==> src/rtl/chroma_pkg.sv <==
// rtl/chroma_pkg.sv - shared types and widths for the horizontal chroma upsampler
package chroma_pkg;
  localparam int CHROMA_DATA_W = 64;
  localparam int CHROMA_BYTES  = 8;

  typedef logic [7:0] sample_t;

  typedef enum logic [1:0] {
    EMPTY,
    HELD,
    OUT_LO,
    OUT_HI
  } hup_state_e;
endpackage

==> src/rtl/nasti_stream_channel.sv <==
// rtl/nasti_stream_channel.sv - 64-bit stream channel carrying eight chroma samples per beat
interface nasti_stream_channel;
  import chroma_pkg::*;

  logic [CHROMA_DATA_W-1:0]   t_data;
  logic [CHROMA_DATA_W/8-1:0] t_keep;
  logic                       t_last;
  logic                       t_valid;
  logic                       t_ready;

  modport master (output t_data, t_keep, t_last, t_valid, input t_ready);
  modport slave  (input t_data, t_keep, t_last, t_valid, output t_ready);
endinterface

==> src/rtl/chroma_h_expand.sv <==
// rtl/chroma_h_expand.sv - doubles eight samples into sixteen, inserting copies or rounded averages
module chroma_h_expand
  import chroma_pkg::*;
(
  input  logic [CHROMA_DATA_W-1:0] word,
  input  sample_t                  c8,
  input  logic                     interp,
  output logic [CHROMA_DATA_W-1:0] lo,
  output logic [CHROMA_DATA_W-1:0] hi
);
  sample_t    c [CHROMA_BYTES+1];
  logic [8:0] s [CHROMA_BYTES];
  logic [2*CHROMA_DATA_W-1:0] r;

  always_comb begin
    r = '0;
    for (int k = 0; k < CHROMA_BYTES; k++) begin
      c[k] = word[8*k +: 8];
    end
    c[CHROMA_BYTES] = c8;
    for (int k = 0; k < CHROMA_BYTES; k++) begin
      // 9-bit sum keeps the carry so 0xFF+0xFF rounds to 0xFF instead of wrapping
      s[k] = {1'b0, c[k]} + {1'b0, c[k+1]} + 9'd1;
      r[16*k +: 8]     = c[k];
      r[16*k + 8 +: 8] = interp ? s[k][8:1] : c[k];
    end
    lo = r[CHROMA_DATA_W-1:0];
    hi = r[2*CHROMA_DATA_W-1:CHROMA_DATA_W];
  end
endmodule

==> src/rtl/yuv422to444_hupsample.sv <==
// rtl/yuv422to444_hupsample.sv - 4:2:2 to 4:4:4 horizontal chroma upsampler, one src beat to two dst beats
module yuv422to444_hupsample
  import chroma_pkg::*;
#(
  parameter int LINE_WORDS = 45,
  parameter bit INTERP     = 1'b1
) (
  input  logic                 clk,
  input  logic                 rst,
  nasti_stream_channel.slave   src,
  nasti_stream_channel.master  dst,
  output logic                 err
);
  localparam int COL_W = (LINE_WORDS > 1) ? $clog2(LINE_WORDS) : 1;
  localparam logic [COL_W-1:0] LAST_COL = COL_W'(LINE_WORDS - 1);

  hup_state_e state, state_n;
  logic [CHROMA_DATA_W-1:0] h, h_n, p, p_n, lo, hi;
  logic h_end, h_end_n, h_last, h_last_n;
  logic p_end, p_end_n, p_last, p_last_n, pv, pv_n;
  logic err_n, ready_q, ready_n;
  sample_t c8, c8_n;
  logic [COL_W-1:0] col, col_n;
  logic take, full, beat_end;

  always_ff @(posedge clk or posedge rst) begin
    if (rst) begin
      state   <= EMPTY;
      h       <= '0;
      p       <= '0;
      h_end   <= 1'b0;
      h_last  <= 1'b0;
      p_end   <= 1'b0;
      p_last  <= 1'b0;
      pv      <= 1'b0;
      c8      <= '0;
      col     <= '0;
      err     <= 1'b0;
      ready_q <= 1'b0;
    end else begin
      state   <= state_n;
      h       <= h_n;
      p       <= p_n;
      h_end   <= h_end_n;
      h_last  <= h_last_n;
      p_end   <= p_end_n;
      p_last  <= p_last_n;
      pv      <= pv_n;
      c8      <= c8_n;
      col     <= col_n;
      err     <= err_n;
      ready_q <= ready_n;
    end
  end

  always_comb begin
    state_n  = state;
    h_n      = h;
    p_n      = p;
    h_end_n  = h_end;
    h_last_n = h_last;
    p_end_n  = p_end;
    p_last_n = p_last;
    pv_n     = pv;
    c8_n     = c8;
    col_n    = col;
    err_n    = err;
    take     = src.t_valid && ready_q;
    full     = (src.t_keep == 8'hff);
    beat_end = full && ((col == LAST_COL) || src.t_last);

    if (take) begin
      if (!full) begin
        err_n = 1'b1;
        if (src.t_last) col_n = '0;
      end else begin
        col_n = beat_end ? '0 : col + 1'b1;
      end
    end

    case (state)
      EMPTY: begin
        if (take && full) begin
          h_n      = src.t_data;
          h_end_n  = beat_end;
          h_last_n = src.t_last;
          state_n  = (INTERP && !beat_end) ? HELD : OUT_LO;
        end
      end
      HELD: begin
        if (take && full) begin
          p_n      = src.t_data;
          p_end_n  = beat_end;
          p_last_n = src.t_last;
          pv_n     = 1'b1;
          c8_n     = src.t_data[7:0];
          state_n  = OUT_LO;
        end else if (take && src.t_last) begin
          // a discarded closing beat still ends the frame: flush H with edge replicate
          h_end_n  = 1'b1;
          h_last_n = 1'b1;
          state_n  = OUT_LO;
        end
      end
      OUT_LO: begin
        if (dst.t_ready) state_n = OUT_HI;
      end
      OUT_HI: begin
        if (dst.t_ready) begin
          if (pv) begin
            h_n      = p;
            h_end_n  = p_end;
            h_last_n = p_last;
            pv_n     = 1'b0;
            state_n  = (p_end || !INTERP) ? OUT_LO : HELD;
          end else begin
            state_n  = EMPTY;
          end
        end
      end
      default: state_n = EMPTY;
    endcase

    ready_n = (state_n == EMPTY) || (state_n == HELD);
  end

  chroma_h_expand u_expand (
    .word   (h),
    .c8     (h_end ? h[63:56] : c8),
    .interp (INTERP),
    .lo     (lo),
    .hi     (hi)
  );

  assign src.t_ready = ready_q;
  assign dst.t_valid = (state == OUT_LO) || (state == OUT_HI);
  assign dst.t_keep  = dst.t_valid ? 8'hff : 8'h00;
  assign dst.t_last  = (state == OUT_HI) && h_last;
  assign dst.t_data  = (state == OUT_LO) ? lo : ((state == OUT_HI) ? hi : '0);
endmodule

==> src/flat_wrapper.sv <==
// flat-port wrapper written by rule: the top's interface ports become plain ports
module yuv422to444_hupsample_flat import chroma_pkg::*;
#(
  parameter int LINE_WORDS = 45,
  parameter bit INTERP     = 1'b1
)
  (clk, rst, err, src_t_data, src_t_keep, src_t_last, src_t_valid, src_t_ready, dst_t_data, dst_t_keep, dst_t_last, dst_t_valid, dst_t_ready);
  nasti_stream_channel src_i ();
  nasti_stream_channel dst_i ();
  input  logic clk;
  input  logic rst;
  output logic err;
  input wire logic [$bits(src_i.t_data)-1:0] src_t_data;
  input wire logic [$bits(src_i.t_keep)-1:0] src_t_keep;
  input wire logic [$bits(src_i.t_last)-1:0] src_t_last;
  input wire logic [$bits(src_i.t_valid)-1:0] src_t_valid;
  output wire logic [$bits(src_i.t_ready)-1:0] src_t_ready;
  output wire logic [$bits(dst_i.t_data)-1:0] dst_t_data;
  output wire logic [$bits(dst_i.t_keep)-1:0] dst_t_keep;
  output wire logic [$bits(dst_i.t_last)-1:0] dst_t_last;
  output wire logic [$bits(dst_i.t_valid)-1:0] dst_t_valid;
  input wire logic [$bits(dst_i.t_ready)-1:0] dst_t_ready;
  assign src_i.t_data = src_t_data;
  assign src_i.t_keep = src_t_keep;
  assign src_i.t_last = src_t_last;
  assign src_i.t_valid = src_t_valid;
  assign src_t_ready = src_i.t_ready;
  assign dst_t_data = dst_i.t_data;
  assign dst_t_keep = dst_i.t_keep;
  assign dst_t_last = dst_i.t_last;
  assign dst_t_valid = dst_i.t_valid;
  assign dst_i.t_ready = dst_t_ready;
  yuv422to444_hupsample #(.LINE_WORDS(LINE_WORDS), .INTERP(INTERP)) u_core (.clk(clk), .rst(rst), .src(src_i), .dst(dst_i), .err(err));
endmodule
==> config.mk <==
export PLATFORM = asap7
export DESIGN_NAME = yuv422to444_hupsample_flat
export DESIGN_NICKNAME = d
export VERILOG_FILES = /design/src/rtl/chroma_pkg.sv /design/src/rtl/nasti_stream_channel.sv /design/src/rtl/chroma_h_expand.sv /design/src/rtl/yuv422to444_hupsample.sv /design/src/flat_wrapper.sv
export SDC_FILE = /design/constraint.sdc
export NUM_CORES = 1
export LEC_CHECK = 0
export BUFFER_PORTS_ARGS = -buffer_cell BUFx4_ASAP7_75t_R
export CORE_MARGIN = 2
export CORE_UTILIZATION = 35
export CORNER = BC
export CTS_CLUSTER_DIAMETER = 5
export CTS_CLUSTER_SIZE = 12
export DETAILED_ROUTE_END_ITERATION = 8
export PLACE_DENSITY_LB_ADDON = 0.12
export SYNTH_ARGS = -nofsm -noshare
export SYNTH_HDL_FRONTEND = slang
export SYNTH_SLANG_ARGS = --single-unit
==> constraint.sdc <==
# times in ps, capacitances in fF
create_clock -name clk -period 870 [get_ports clk]
set_input_delay 130.5 -clock clk [delete_from_list [all_inputs] [get_ports clk]]
set_output_delay 130.5 -clock clk [all_outputs]
set_load 2 [all_outputs]
==> summary.md, run 1 <==
| Metric | Value |
|---|---|
| Global placement routability congestion | slightly below 0.6 |
| DRC violation count after routing | 0 |
| Worst-path fanout max | 54 |
| Fin. max-slew vios | 26 |
| Final setup slack of the worst path | around 350 ps |
| Number of instances resized during post-cts repair | 0 |
| CTS tree | built |
| Router iterations before antenna repair | 4 |
| Worst slack at placement | between 400 and 500 ps |
| Tot GR Track Use | under 10% |
| Worst Skew | about 7.4 ps |
| Final worst path period share | 59.8% |
| Total negative setup slack | 0 ps |
| Post-synthesis register bit count | 143 |
| Multi-input logic area | ~87 um2 |
| Worst rel slew slack | -5.33% |
| Die Span Y | 25.0 um |
| Post-synthesis sequential area ratio | 35.1% |
| Switching power as a share of total power | between 40% and 50% |
| Yosys warnings | 1 |
| CTS Buffer Depth | 2 |
| Clock slew at the register clock pins of the worst setup and hold paths | between 10 and 15 ps |
| Min Hold Slack | 47.2 ps |
| Detailed-route wire length | 4330 um |
| Die Footprint | approximately 620 um2 |
| Port-buffer cells | between 150 and 200 |
| Mapped cell area | ~150 um2 |
| Hold-fix buffers at CTS | 0 |
| Internal Dissipation | 1.17 mW |
| Clock latency on the worst-skew pair | 70 ps |
| Status | finished, violations left |
| Mean number of vias per cell | about 7.7 |
| Placed wire-length estimate after detailed placement | ~3200 um |
| Portion of total power attributed to combinational logic | between 60% and 70% |
| Post-route total power | 1.95 mW |
| Storage cell area | around 54 um2 |
| Global-route wire length before repair | 6240 um |
| Critical path class | register to output pin |
| FFs w/ async S/R, synth | 100% |
| Initial core utilization | 35.5% |
| Area Overhead vs Synth | 14.9% |
| Clock Power Share | 12.4% |
| Number of inserted filler cells in the final layout | ~2.2k |
| Top cells by instance count after synthesis | NAND2x1_ASAP7_75t_R, DFFASRHQNx1_ASAP7_75t_R, OA211x2_ASAP7_75t_R, BUFx2_ASAP7_75t_R, INVx1_ASAP7_75t_R |
| Largest cells by area after synthesis | DFFASRHQNx1_ASAP7_75t_R, NAND2x1_ASAP7_75t_R, OA211x2_ASAP7_75t_R |
| Count of nets after finishing | ~1.4k |
| Top FF cell, synth | DFFASRHQNx1_ASAP7_75t_R |
| Number of post-CTS setup repair buffers | 0 |
| Synth cell types | between 40 and 50 |
| Most common cell in the synthesized netlist | NAND2x1_ASAP7_75t_R |
| Pleak | 110 nW |
| Worst Setup Start Kind | register |
| Violated checks | max-slew violations |
| Cell area power density | 11000 nW/um2 |
| Number of top-level pins | approximately 150 |
| Chip width | 25.0 um |
| DRT antenna net count | 0 |
| Cell Count Post-Placement | approximately 1.5k |
| CP required | 740 ps |
| Switching power | ~0.79 mW |
| Cells after synthesis | 1115 |
| Average cell area after synthesis | about 0.14 um2 |
| GRT overflow | 0 |
| Total number of vias | ~11k |
| Setup Viol. Count Final | 0 |
| Sequential power share | between 20 and 25% |
| Arrival time of the worst setup path | about 400 ps |
| Peak clock frequency supported by timing | ~1900 MHz |
| Setup repair after global routing missed its margin | false |
| Crit path time final | about 520 ps |
| Path category of the worst min-delay check | register to register |
| Wirelength per Cell | 2.90 um |
| Ant diodes | 0 |
| First-iteration detailed-routing DRC count | 270 |
| Largest net degree at the start of global routing | just over 90 |
| Number of sinks driven by the clock tree | approximately 140 |
| Final Instance Count excl. Fillers | approximately 1.5k |
| Slew at the pin closest to its max-slew limit | between 300 and 400 ps |
| Largest area contributor in the netlist | DFFASRHQNx1_ASAP7_75t_R |
| Hold violation count in the final report | 0 |
| Total core area | between 400 and 500 um2 |
| Inserted Clock Buffers | 17 |
| Type of destination of the critical path | output pin |
| Share of the synthesized area in the top cell type | 35.1% |
| Clock root buffer | BUFx4_ASAP7_75t_R |
| Worst voltage drop across the vdd grid | approximately 0.0036 V |
| Vias in the first global route | 9783 |
| H-tree depth | 4 |
| Floorplan row count | 77 |
| Number of max-cap violations | 0 |
| Share of final-layout standard cells stronger than drive strength 1 | around half |
[path summary, 6_finish.rpt]
| check | startpoint | endpoint | slack [ps] | cells after the start |
|---|---|---|---|---|
| max in group asynchronous | rst | u_core.p[4]$_DFFE_PP0P_ | 623 | 3 |
| setup / recovery | u_core.state[1]$_DFF_PP0_ | dst_t_data[15] | 350 | 6 |
| setup reg to reg | u_core.state[1]$_DFF_PP0_ | u_core.p[18]$_DFFE_PP0P_ | 411 | 5 |
| hold / removal | u_core.err$_DFFE_PP0P_ | u_core.err$_DFFE_PP0P_ | 47 | 2 |
| hold reg to reg | u_core.err$_DFFE_PP0P_ | u_core.err$_DFFE_PP0P_ | 47 | 2 |
| min in group asynchronous | rst | u_core.src.t_ready$_DFF_PP0_ | 90 | 2 |
[layout by cell type, fill, tap and decap left out, drive strengths merged, types with 8 or more instances in the layout]
cell	Yosys	routed
AND2	21	21
AND3	10	10
AO21	99	99
AO22	20	20
BUF	112	177
DFFASRHQN	143	143
FA	12	12
INV	90	103
MAJ	53	53
NAND2	183	183
OA21	78	78
OA211	113	113
OAI21	8	8
OR2	19	19
OR3	10	10
TIEHI	1	143
XNOR2	50	50
XOR2	38	38
[stage by stage]
step	cell area (um2)	util, %
6_report	177	40.8
5_1_grt	177	40.8
4_1_cts	177	40.8
3_5_place_dp	172	39.6
3_3_place_gp	172	39.6
2_1_floorplan	160	-
[state kept, by name, indices dropped and copies added (netlist names)]
signal / cells
u_core.col: 6
u_core.err: 1
u_core.h: 64
u_core.h_end: 1
u_core.h_last: 1
u_core.p: 64
u_core.p_end: 1
u_core.p_last: 1
u_core.pv: 1
u_core.src.t_ready: 1
u_core.state: 2
[logic make-up (layout without fill, tap and decap cells)]
logic type                 count (synthesis)  count (layout)  synth area share, %
buffers and inverters                    202             281                 8.44
other                                      1             143               0.0284
AOI/OAI and AO/OA                        352             352                 25.8
DFF                                      143             143                 35.1
adders and majority gates                 65              65                 6.10
and+or+nand+nor                          264             264                 15.3
xor gates and xnor gates                  88              88                 9.18
[area by class of cell]
class,count,area share [%]
tie,143,3.53
clock buffer,18,2.00
timing repair buffer,159,9.16
tap,154,2.53
sequential,143,30.6
inverter,90,2.24
multi-input combinational,769,49.1
clock inverter,14,0.855
[layer usage]
| metal | vias to the layer above | track usage, % | wire [um] |
|---|---|---|---|
| M1 | 4037 | - | - |
| M2 | 6671 | 19.6 | 1790 |
| M3 | 608 | 15.1 | 1970 |
| M4 | 118 | 3.14 | 402 |
| M5 | 0 | 2.90 | 169 |
| M6 | 0 | 0 | 0 |
| M7 | - | 0 | 0 |
[power by group through the flow]
| stage | registers (mW) | logic (mW) | clock network (mW) |
|---|---|---|---|
| after floorplan | 0.367 | 1.10 | 0 |
| after CTS | 0.485 | 1.23 | 0.247 |
| after global routing | 0.494 | 1.27 | 0.255 |
| final | 0.487 | 1.22 | 0.242 |
| after global placement | 0.491 | 1.22 | 0 |
| after detailed placement | 0.490 | 1.22 | 0 |
[critical path, cell delays in order (launching register included)]
cell,delay (ps)
DFFASRHQNx1_ASAP7_75t_R,66
INVx1_ASAP7_75t_R,102
NAND2x1_ASAP7_75t_R,71
AO221x1_ASAP7_75t_R,28
OA211x2_ASAP7_75t_R,21
OAI21x1_ASAP7_75t_R,10
BUFx4_ASAP7_75t_R,20
Power figures use the tool's default switching activity.
==> run 2, diff against run 1 <==
==> constraint.sdc (replaced) <==
# times in ps, capacitances in fF
create_clock -name clk -period 510 [get_ports clk]
set_input_delay 76.5 -clock clk [delete_from_list [all_inputs] [get_ports clk]]
set_output_delay 76.5 -clock clk [all_outputs]
set_load 2 [all_outputs]
==> run 2 against run 1 <==
  * The flow now finishes without violations
  * Clock power grew 91%
  * Critical path depth up 4
  * Routed wire length rose by 1.7%
  * Setup slack worse by 290 ps
  * Non-clock buffer count up 8
  * Sequential power rose by 71%
  * Hold slack lost 28 ps
  * Clock skew increased by 6.4 ps
  * Core utilization is 0.38 points higher
  * Flip-flop and latch count stayed put
  * Critical endpoint is now dst_t_data[61]
==> summary.md, run 2 (synthesis gave the netlist of run 1 again) <==
| Metric | Value |
|---|---|
| Logic depth of the worst register-to-register path | 5 |
| CTS tree | built |
| Beginning of the worst hold path | src_t_data[7] |
| Setup repair after global routing missed its margin | false |
| Share of final-layout standard cells stronger than drive strength 1 | between 40 and 50% |
| Router iterations before antenna repair | 4 |
| Number of top-level pins | between 150 and 200 |
| Number of max-cap violations | 0 |
| Worst Skew | roughly 14 ps |
| Worst voltage drop across the vdd grid | 0.00592 V |
| Startpoint of the worst register-to-register path | u_core.state[1]$_DFF_PP0_ |
| Ant diodes | 0 |
| Arrival time of the worst setup path | between 300 and 400 ps |
| Chip width | about 25 um |
| Path category of the worst min-delay check | input port to register |
| First-iteration detailed-routing DRC count | 296 |
| Type of destination of the critical path | output pin |
| Clock slew at the register clock pins of the worst setup and hold paths | 14 ps |
| Total number of vias | around 12k |
| Fin util | between 40% and 50% |
| CP required | 434 ps |
| Initial core utilization | a little over a third |
| Cell Count Post-Placement | 1466 |
| Total core area | approximately 430 um2 |
| Clock root buffer | BUFx4_ASAP7_75t_R |
| Slew at the pin closest to its max-slew limit | 197 ps |
| Global-route wire length before repair | 6430 um |
| Commonest cells after routing, fill and taps aside | NAND2x1_ASAP7_75t_R, BUFx4_ASAP7_75t_R, DFFASRHQNx1_ASAP7_75t_R, TIEHIx1_ASAP7_75t_R, OA211x2_ASAP7_75t_R |
| Number of inserted filler cells in the final layout | roughly 2.2k |
| Vias in the first global route | around 10k |
| Hold violation count in the final report | 0 |
| Setup Viol. Count Final | 0 |
| Worst slack at placement | roughly 130 ps |
| Global placement routability congestion | a little under 0.6 |
| Status | finished clean |
| Area Overhead vs Synth | 16.0% |
| Wirelength per Cell | about 2.9 um |
| Number of instances resized during post-cts repair | 0 |
| Regs by FF count | u_core.h (64), u_core.p (64), u_core.col (6) |
| CTS Buffer Depth | 2 |
| Critical path class | register to output pin |
| Number of post-CTS setup repair buffers | 0 |
| Floorplan row count | 77 |
| Placed wire-length estimate after detailed placement | between 3000 and 4000 um |
| Worst-path fanout max | 23 |
| Reg2reg setup slack | 172 ps |
| Hold Path Stages | 2 |
| WHS Endpoint | u_core.p[7]$_DFFE_PP0P_ |
| Worst rel slew slack | ~39% |
| Clock latency on the worst-skew pair | around 76 ps |
| Number of sinks driven by the clock tree | 143 |
| DRC violation count after routing | 0 |
| Tot GR Track Use | between 8 and 9% |
| Final setup slack of the worst path | around 60 ps |
| Pleak | 112 nW |
| Detailed-route wire length | about 4400 um |
| GRT overflow | 0 |
| Reg-to-reg endpoint | u_core.p[25]$_DFFE_PP0P_ |
| Port-buffer cells | approximately 150 |
| Cell area power density | roughly 19000 nW/um2 |
| Hold-fix buffers at CTS | 0 |
| Largest net degree at the start of global routing | 74 |
| Final worst path period share | roughly 88% |
| DRT antenna net count | 0 |
| Count of nets after finishing | between 1k and 1.5k |
| Fin. max-slew vios | 0 |
| Final Instance Count excl. Fillers | about 1.5k |
| H-tree depth | 4 |
| Mean number of vias per cell | approximately 7.7 |
| Die Span Y | about 25 um |
| Die Footprint | around 620 um2 |
| Peak clock frequency supported by timing | around 2200 MHz |
| Inserted Clock Buffers | 17 |
| Crit path time final | 450 ps |
| Total negative setup slack | 0 ps |
| Most common cell after layout, fill and taps aside | NAND2x1_ASAP7_75t_R |
| Worst Setup Start Kind | register |
## run 2: cell types whose count changed in the layout (fill, tap and decap cells not counted)
cell                      delta
BUFx6f_ASAP7_75t_R           +2
INVx4_ASAP7_75t_R            -1
BUFx12_ASAP7_75t_R           +4
INVx5_ASAP7_75t_R            -5
BUFx8_ASAP7_75t_R            +1
CKINVDCx5p33_ASAP7_75t_R     +1
BUFx3_ASAP7_75t_R            +6
## run 2: stage by stage
| step | hold slack (ps) | instance area, um2 | total power, mW |
|---|---|---|---|
| after floorplan | 46.6 | 160 | 2.51 |
| after global placement | 46.4 | 173 | 2.91 |
| after detailed placement | 46.8 | 173 | 2.91 |
| after global routing | 13.2 | 179 | 3.48 |
| after CTS | 23.1 | 179 | 3.37 |
| final | 19.4 | 179 | 3.36 |
## run 2: worst max-delay path, stage by stage, from the launching register on
cell and delay [ps]:
DFFASRHQNx1_ASAP7_75t_R 91, NAND2x1_ASAP7_75t_R 25, OA21x2_ASAP7_75t_R 20, FAx1_ASAP7_75t_R 21
AO21x1_ASAP7_75t_R 21, OA211x2_ASAP7_75t_R 30, OR4x1_ASAP7_75t_R 30, AND3x1_ASAP7_75t_R 16
XNOR2x1_ASAP7_75t_R 14, AO22x1_ASAP7_75t_R 19, BUFx4_ASAP7_75t_R 20
## run 2: area by class of cell
type	instances	area, um2	share of cell area, %
timing repair buffer	167	17.1	9.53
clock inverter	9	1.24	0.692
tie	143	6.25	3.49
sequential	143	54.2	30.3
multi-input combinational	769	87.1	48.7
clock buffer	23	4.65	2.60
tap	154	4.49	2.51
inverter	90	3.98	2.22
## run 2: worst max path at each step
stage	startpoint	to	cells past startpoint
5_1_grt	u_core.h_end$_DFFE_PP0P_	dst_t_data[61]	10
2_1_floorplan	u_core.h_end$_DFFE_PP0P_	dst_t_data[61]	10
3_3_place_gp	u_core.h_end$_DFFE_PP0P_	dst_t_data[61]	10
6_report	u_core.h_end$_DFFE_PP0P_	dst_t_data[61]	10
3_5_place_dp	u_core.h_end$_DFFE_PP0P_	dst_t_data[61]	10
4_1_cts	u_core.h_end$_DFFE_PP0P_	dst_t_data[61]	10
## run 2: power by group
| group | internal [mW] | total (mW) | switching, mW |
|---|---|---|---|
| combinational | 1.23 | 2.07 | 0.835 |
| sequential | 0.534 | 0.834 | 0.300 |
| clock | 0.270 | 0.462 | 0.192 |
## run 2: metal layers
| layer | wire length (um) | GRT usage [%] | vias to the layer above |
|---|---|---|---|
| M1 | - | - | 4054 |
| M6 | 0 | 0 | 0 |
| M4 | 433 | 3.47 | 114 |
| M7 | 0 | 0 | - |
| M5 | 165 | 2.74 | 2 |
| M2 | 1830 | 20.6 | 6692 |
| M3 | 1970 | 15.3 | 649 |
==> run 3, diff against run 2 <==
--- a/config.mk
+++ b/config.mk
@@ -7,12 +7,13 @@
 export LEC_CHECK = 0
 export BUFFER_PORTS_ARGS = -buffer_cell BUFx4_ASAP7_75t_R
 export CORE_MARGIN = 2
-export CORE_UTILIZATION = 35
+export CORE_UTILIZATION = 40
 export CORNER = BC
 export CTS_CLUSTER_DIAMETER = 5
 export CTS_CLUSTER_SIZE = 12
 export DETAILED_ROUTE_END_ITERATION = 8
 export PLACE_DENSITY_LB_ADDON = 0.12
+export SLEW_MARGIN = 40
 export SYNTH_ARGS = -nofsm -noshare
 export SYNTH_HDL_FRONTEND = slang
 export SYNTH_SLANG_ARGS = --single-unit
==> run 3 against run 2 <==
  * Clock power down 8.9%
  * Sequential power increased by 0.8%
  * Non-clock buffer count up 3
  * Count of clock-buffer cells in the layout down 3
  * Critical endpoint unchanged
  * Die area shrank 11%
  * Clock skew shrank 10 ps
  * Setup slack improved by 1.3 ps
  * Critical path depth unchanged
  * Final cell count decreased by 0.53%
==> summary.md, run 3 (synthesis gave the netlist of run 1 again) <==
| Metric | Value |
|---|---|
| Status | finished clean |
| Number of sinks driven by the clock tree | around 140 |
| Total number of vias | ~12k |
| M3 layer wire length in the routed design | 1950 um |
| Worst-path fanout max | 23 |
| Commonest cells after routing, fill and taps aside | NAND2x1_ASAP7_75t_R, BUFx4_ASAP7_75t_R, DFFASRHQNx1_ASAP7_75t_R, TIEHIx1_ASAP7_75t_R, OA211x2_ASAP7_75t_R |
| Placed wire-length estimate after detailed placement | 3200 um |
| Count of nets after finishing | around 1.4k |
| Path category of the worst min-delay check | input port to async pin |
| Chip width | 23.6 um |
| Critical path class | register to output pin |
| Peak clock frequency supported by timing | around 2200 MHz |
| Detailed-route wire length | approximately 4200 um |
| Multi-input logic area | 87.1 um2 |
| CTS tree | built |
| Area Overhead vs Synth | 15.6% |
| Reg-to-reg endpoint | u_core.h[8]$_DFFE_PP0P_ |
| Worst rel slew slack | between 40% and 50% |
| Critical Path Start | u_core.h_end$_DFFE_PP0P_ |
| Total negative setup slack | 0 ps |
| Storage cell area | around 54 um2 |
| First-iteration detailed-routing DRC count | approximately 240 |
| Cell area power density | about 19000 nW/um2 |
| Most common cell after layout, fill and taps aside | NAND2x1_ASAP7_75t_R |
| GRT overflow | 0 |
| Sum of routed wire segments on M2 | approximately 1700 um |
| Slowest cell on the critical path | DFFASRHQNx1_ASAP7_75t_R |
| DRT antenna net count | 0 |
| Number of instances resized during post-cts repair | 0 |
| Placement-stage cell area | about 170 um2 |
| Min Hold Slack | 26.0 ps |
| Cell area after layout | 178 um2 |
| Worst voltage drop across the vdd grid | between 0.004 and 0.005 V |
| Number of inserted filler cells in the final layout | about 2k |
| CP required | ~430 ps |
| Final worst path period share | 88.0% |
| Setup Viol. Count Final | 0 |
| Port-buffer cells | roughly 150 |
| Post-route total power | ~3.3 mW |
| Number of post-CTS setup repair buffers | 0 |
| Clock root buffer | BUFx4_ASAP7_75t_R |
| Total core area | between 300 and 400 um2 |
| Die Span Y | 23.6 um |
| Startpoint of the worst register-to-register path | u_core.state[0]$_DFF_PP0_ |
| Crit path time final | between 400 and 500 ps |
| Die Footprint | around 560 um2 |
| Ant diodes | 0 |
| Global-route wire length before repair | between 6000 and 7000 um |
| Type of destination of the critical path | output pin |
| Hold-fix buffers at CTS | 0 |
| Pleak | ~110 nW |
| Fin. max-slew vios | 0 |
| Router iterations before antenna repair | 4 |
| Clock slew at the register clock pins of the worst setup and hold paths | approximately 12 ps |
| Vias in the first global route | 9987 |
| Worst Skew | approximately 3.8 ps |
| Tot GR Track Use | under 10% |
| Floorplan row count | roughly 70 |
| Wirelength per Cell | 2.83 um |
| Reg2reg setup slack | roughly 150 ps |
| Share of final-layout standard cells stronger than drive strength 1 | approximately 49% |
| Largest incremental delay on the critical path | just over 90 ps |
| CTS Buffer Depth | 2 |
| Worst Setup Start Kind | register |
| Largest net degree at the start of global routing | between 60 and 70 |
| Hold violation count in the final report | 0 |
| Arrival time of the worst setup path | 373 ps |
| Number of max-cap violations | 0 |
| DRC violation count after routing | 0 |
| H-tree depth | 4 |
| Regs by FF count | u_core.h (64), u_core.p (64), u_core.col (6) |
| Initial core utilization | ~41% |
| Clock latency on the worst-skew pair | 65 ps |
| Length of routed M4 wiring | about 430 um |
| Critical path, cell by cell | NAND2x1 -> OA21x2 -> FAx1 -> AO21x1 -> OA211x2 -> OR4x1 -> AND3x1 -> XNOR2x1 -> AO22x1 -> BUFx4 |
| Number of top-level pins | 153 |
| Logic depth of the worst register-to-register path | 5 |
| Mean number of vias per cell | around 7.8 |
| Inserted Clock Buffers | 17 |
| Global placement routability congestion | between 0.6 and 0.7 |
| Setup repair after global routing missed its margin | false |
| Slew at the pin closest to its max-slew limit | around 160 ps |
==> run 3: changes by cell type in the layout (fill, tap and decap cells not counted) <==
| cell | delta |
|---|---|
| BUFx12_ASAP7_75t_R | -2 |
| BUFx3_ASAP7_75t_R | +2 |
| INVx4_ASAP7_75t_R | +2 |
| BUFx6f_ASAP7_75t_R | +1 |
| BUFx8_ASAP7_75t_R | -1 |
| CKINVDCx6p67_ASAP7_75t_R | -1 |
| INVx5_ASAP7_75t_R | +1 |
==> run 3: per-stage QoR <==
stage / worst slack [ps] / utilization (%) / std cells
finish: 61.0 / 46.9 / 1490
global route: 46.1 / 46.9 / 1490
CTS: 59.6 / 46.9 / 1490
detailed placement: 132 / 45.6 / 1459
global placement: 133 / 45.6 / 1459
floorplan: 162 / - / 1257
==> run 3: worst max-delay path: cells and delay by family, from the launching register on <==
| family | cells | cell delay, ps |
|---|---|---|
| simple gates | 3 | 71 |
| buf+inv | 1 | 20 |
| xor+xnor | 1 | 14 |
| compound gates | 4 | 89 |
| fa+ha+maj | 1 | 21 |
| flops | 1 | 91 |
==> run 3: final cells by class <==
| class | instances | share of cell area [%] |
|---|---|---|
| inverters | 90 | 2.23 |
| clock inverters | 11 | 0.654 |
| tie cells | 143 | 3.51 |
| flip-flops and latches | 143 | 30.4 |
| repair buffers | 170 | 9.75 |
| clock buffers | 20 | 2.25 |
| well taps | 144 | 2.36 |
| multi-input cells | 769 | 48.8 |
==> run 3: layer usage <==
metal / up-vias / global-route usage (%) / part of all wire (%)
M5: 2 / 2.09 / 2.9
M4: 114 / 3.57 / 10
M1: 4059 / - / -
M7: - / 0 / 0
M2: 6771 / 21.3 / 41
M6: 0 / 0 / 0.024
M3: 688 / 16.6 / 46
==> run 3: power by group <==
part / total (mW) / switching, mW / internal, mW / leakage (nW)
Sequential: 0.841 / 0.307 / 0.534 / 17.3
Combinational: 2.07 / 0.840 / 1.23 / 89.9
Clock: 0.421 / 0.188 / 0.234 / 4.53
==> run 3: worst max-delay path by stage <==
| stage | to | slack [ps] |
|---|---|---|
| floorplan | dst_t_data[61] | 162 |
| global placement | dst_t_data[61] | 133 |
| detailed placement | dst_t_data[61] | 132 |
| CTS | dst_t_data[61] | 60 |
| global route | dst_t_data[61] | 46 |
| finish | dst_t_data[61] | 61 |
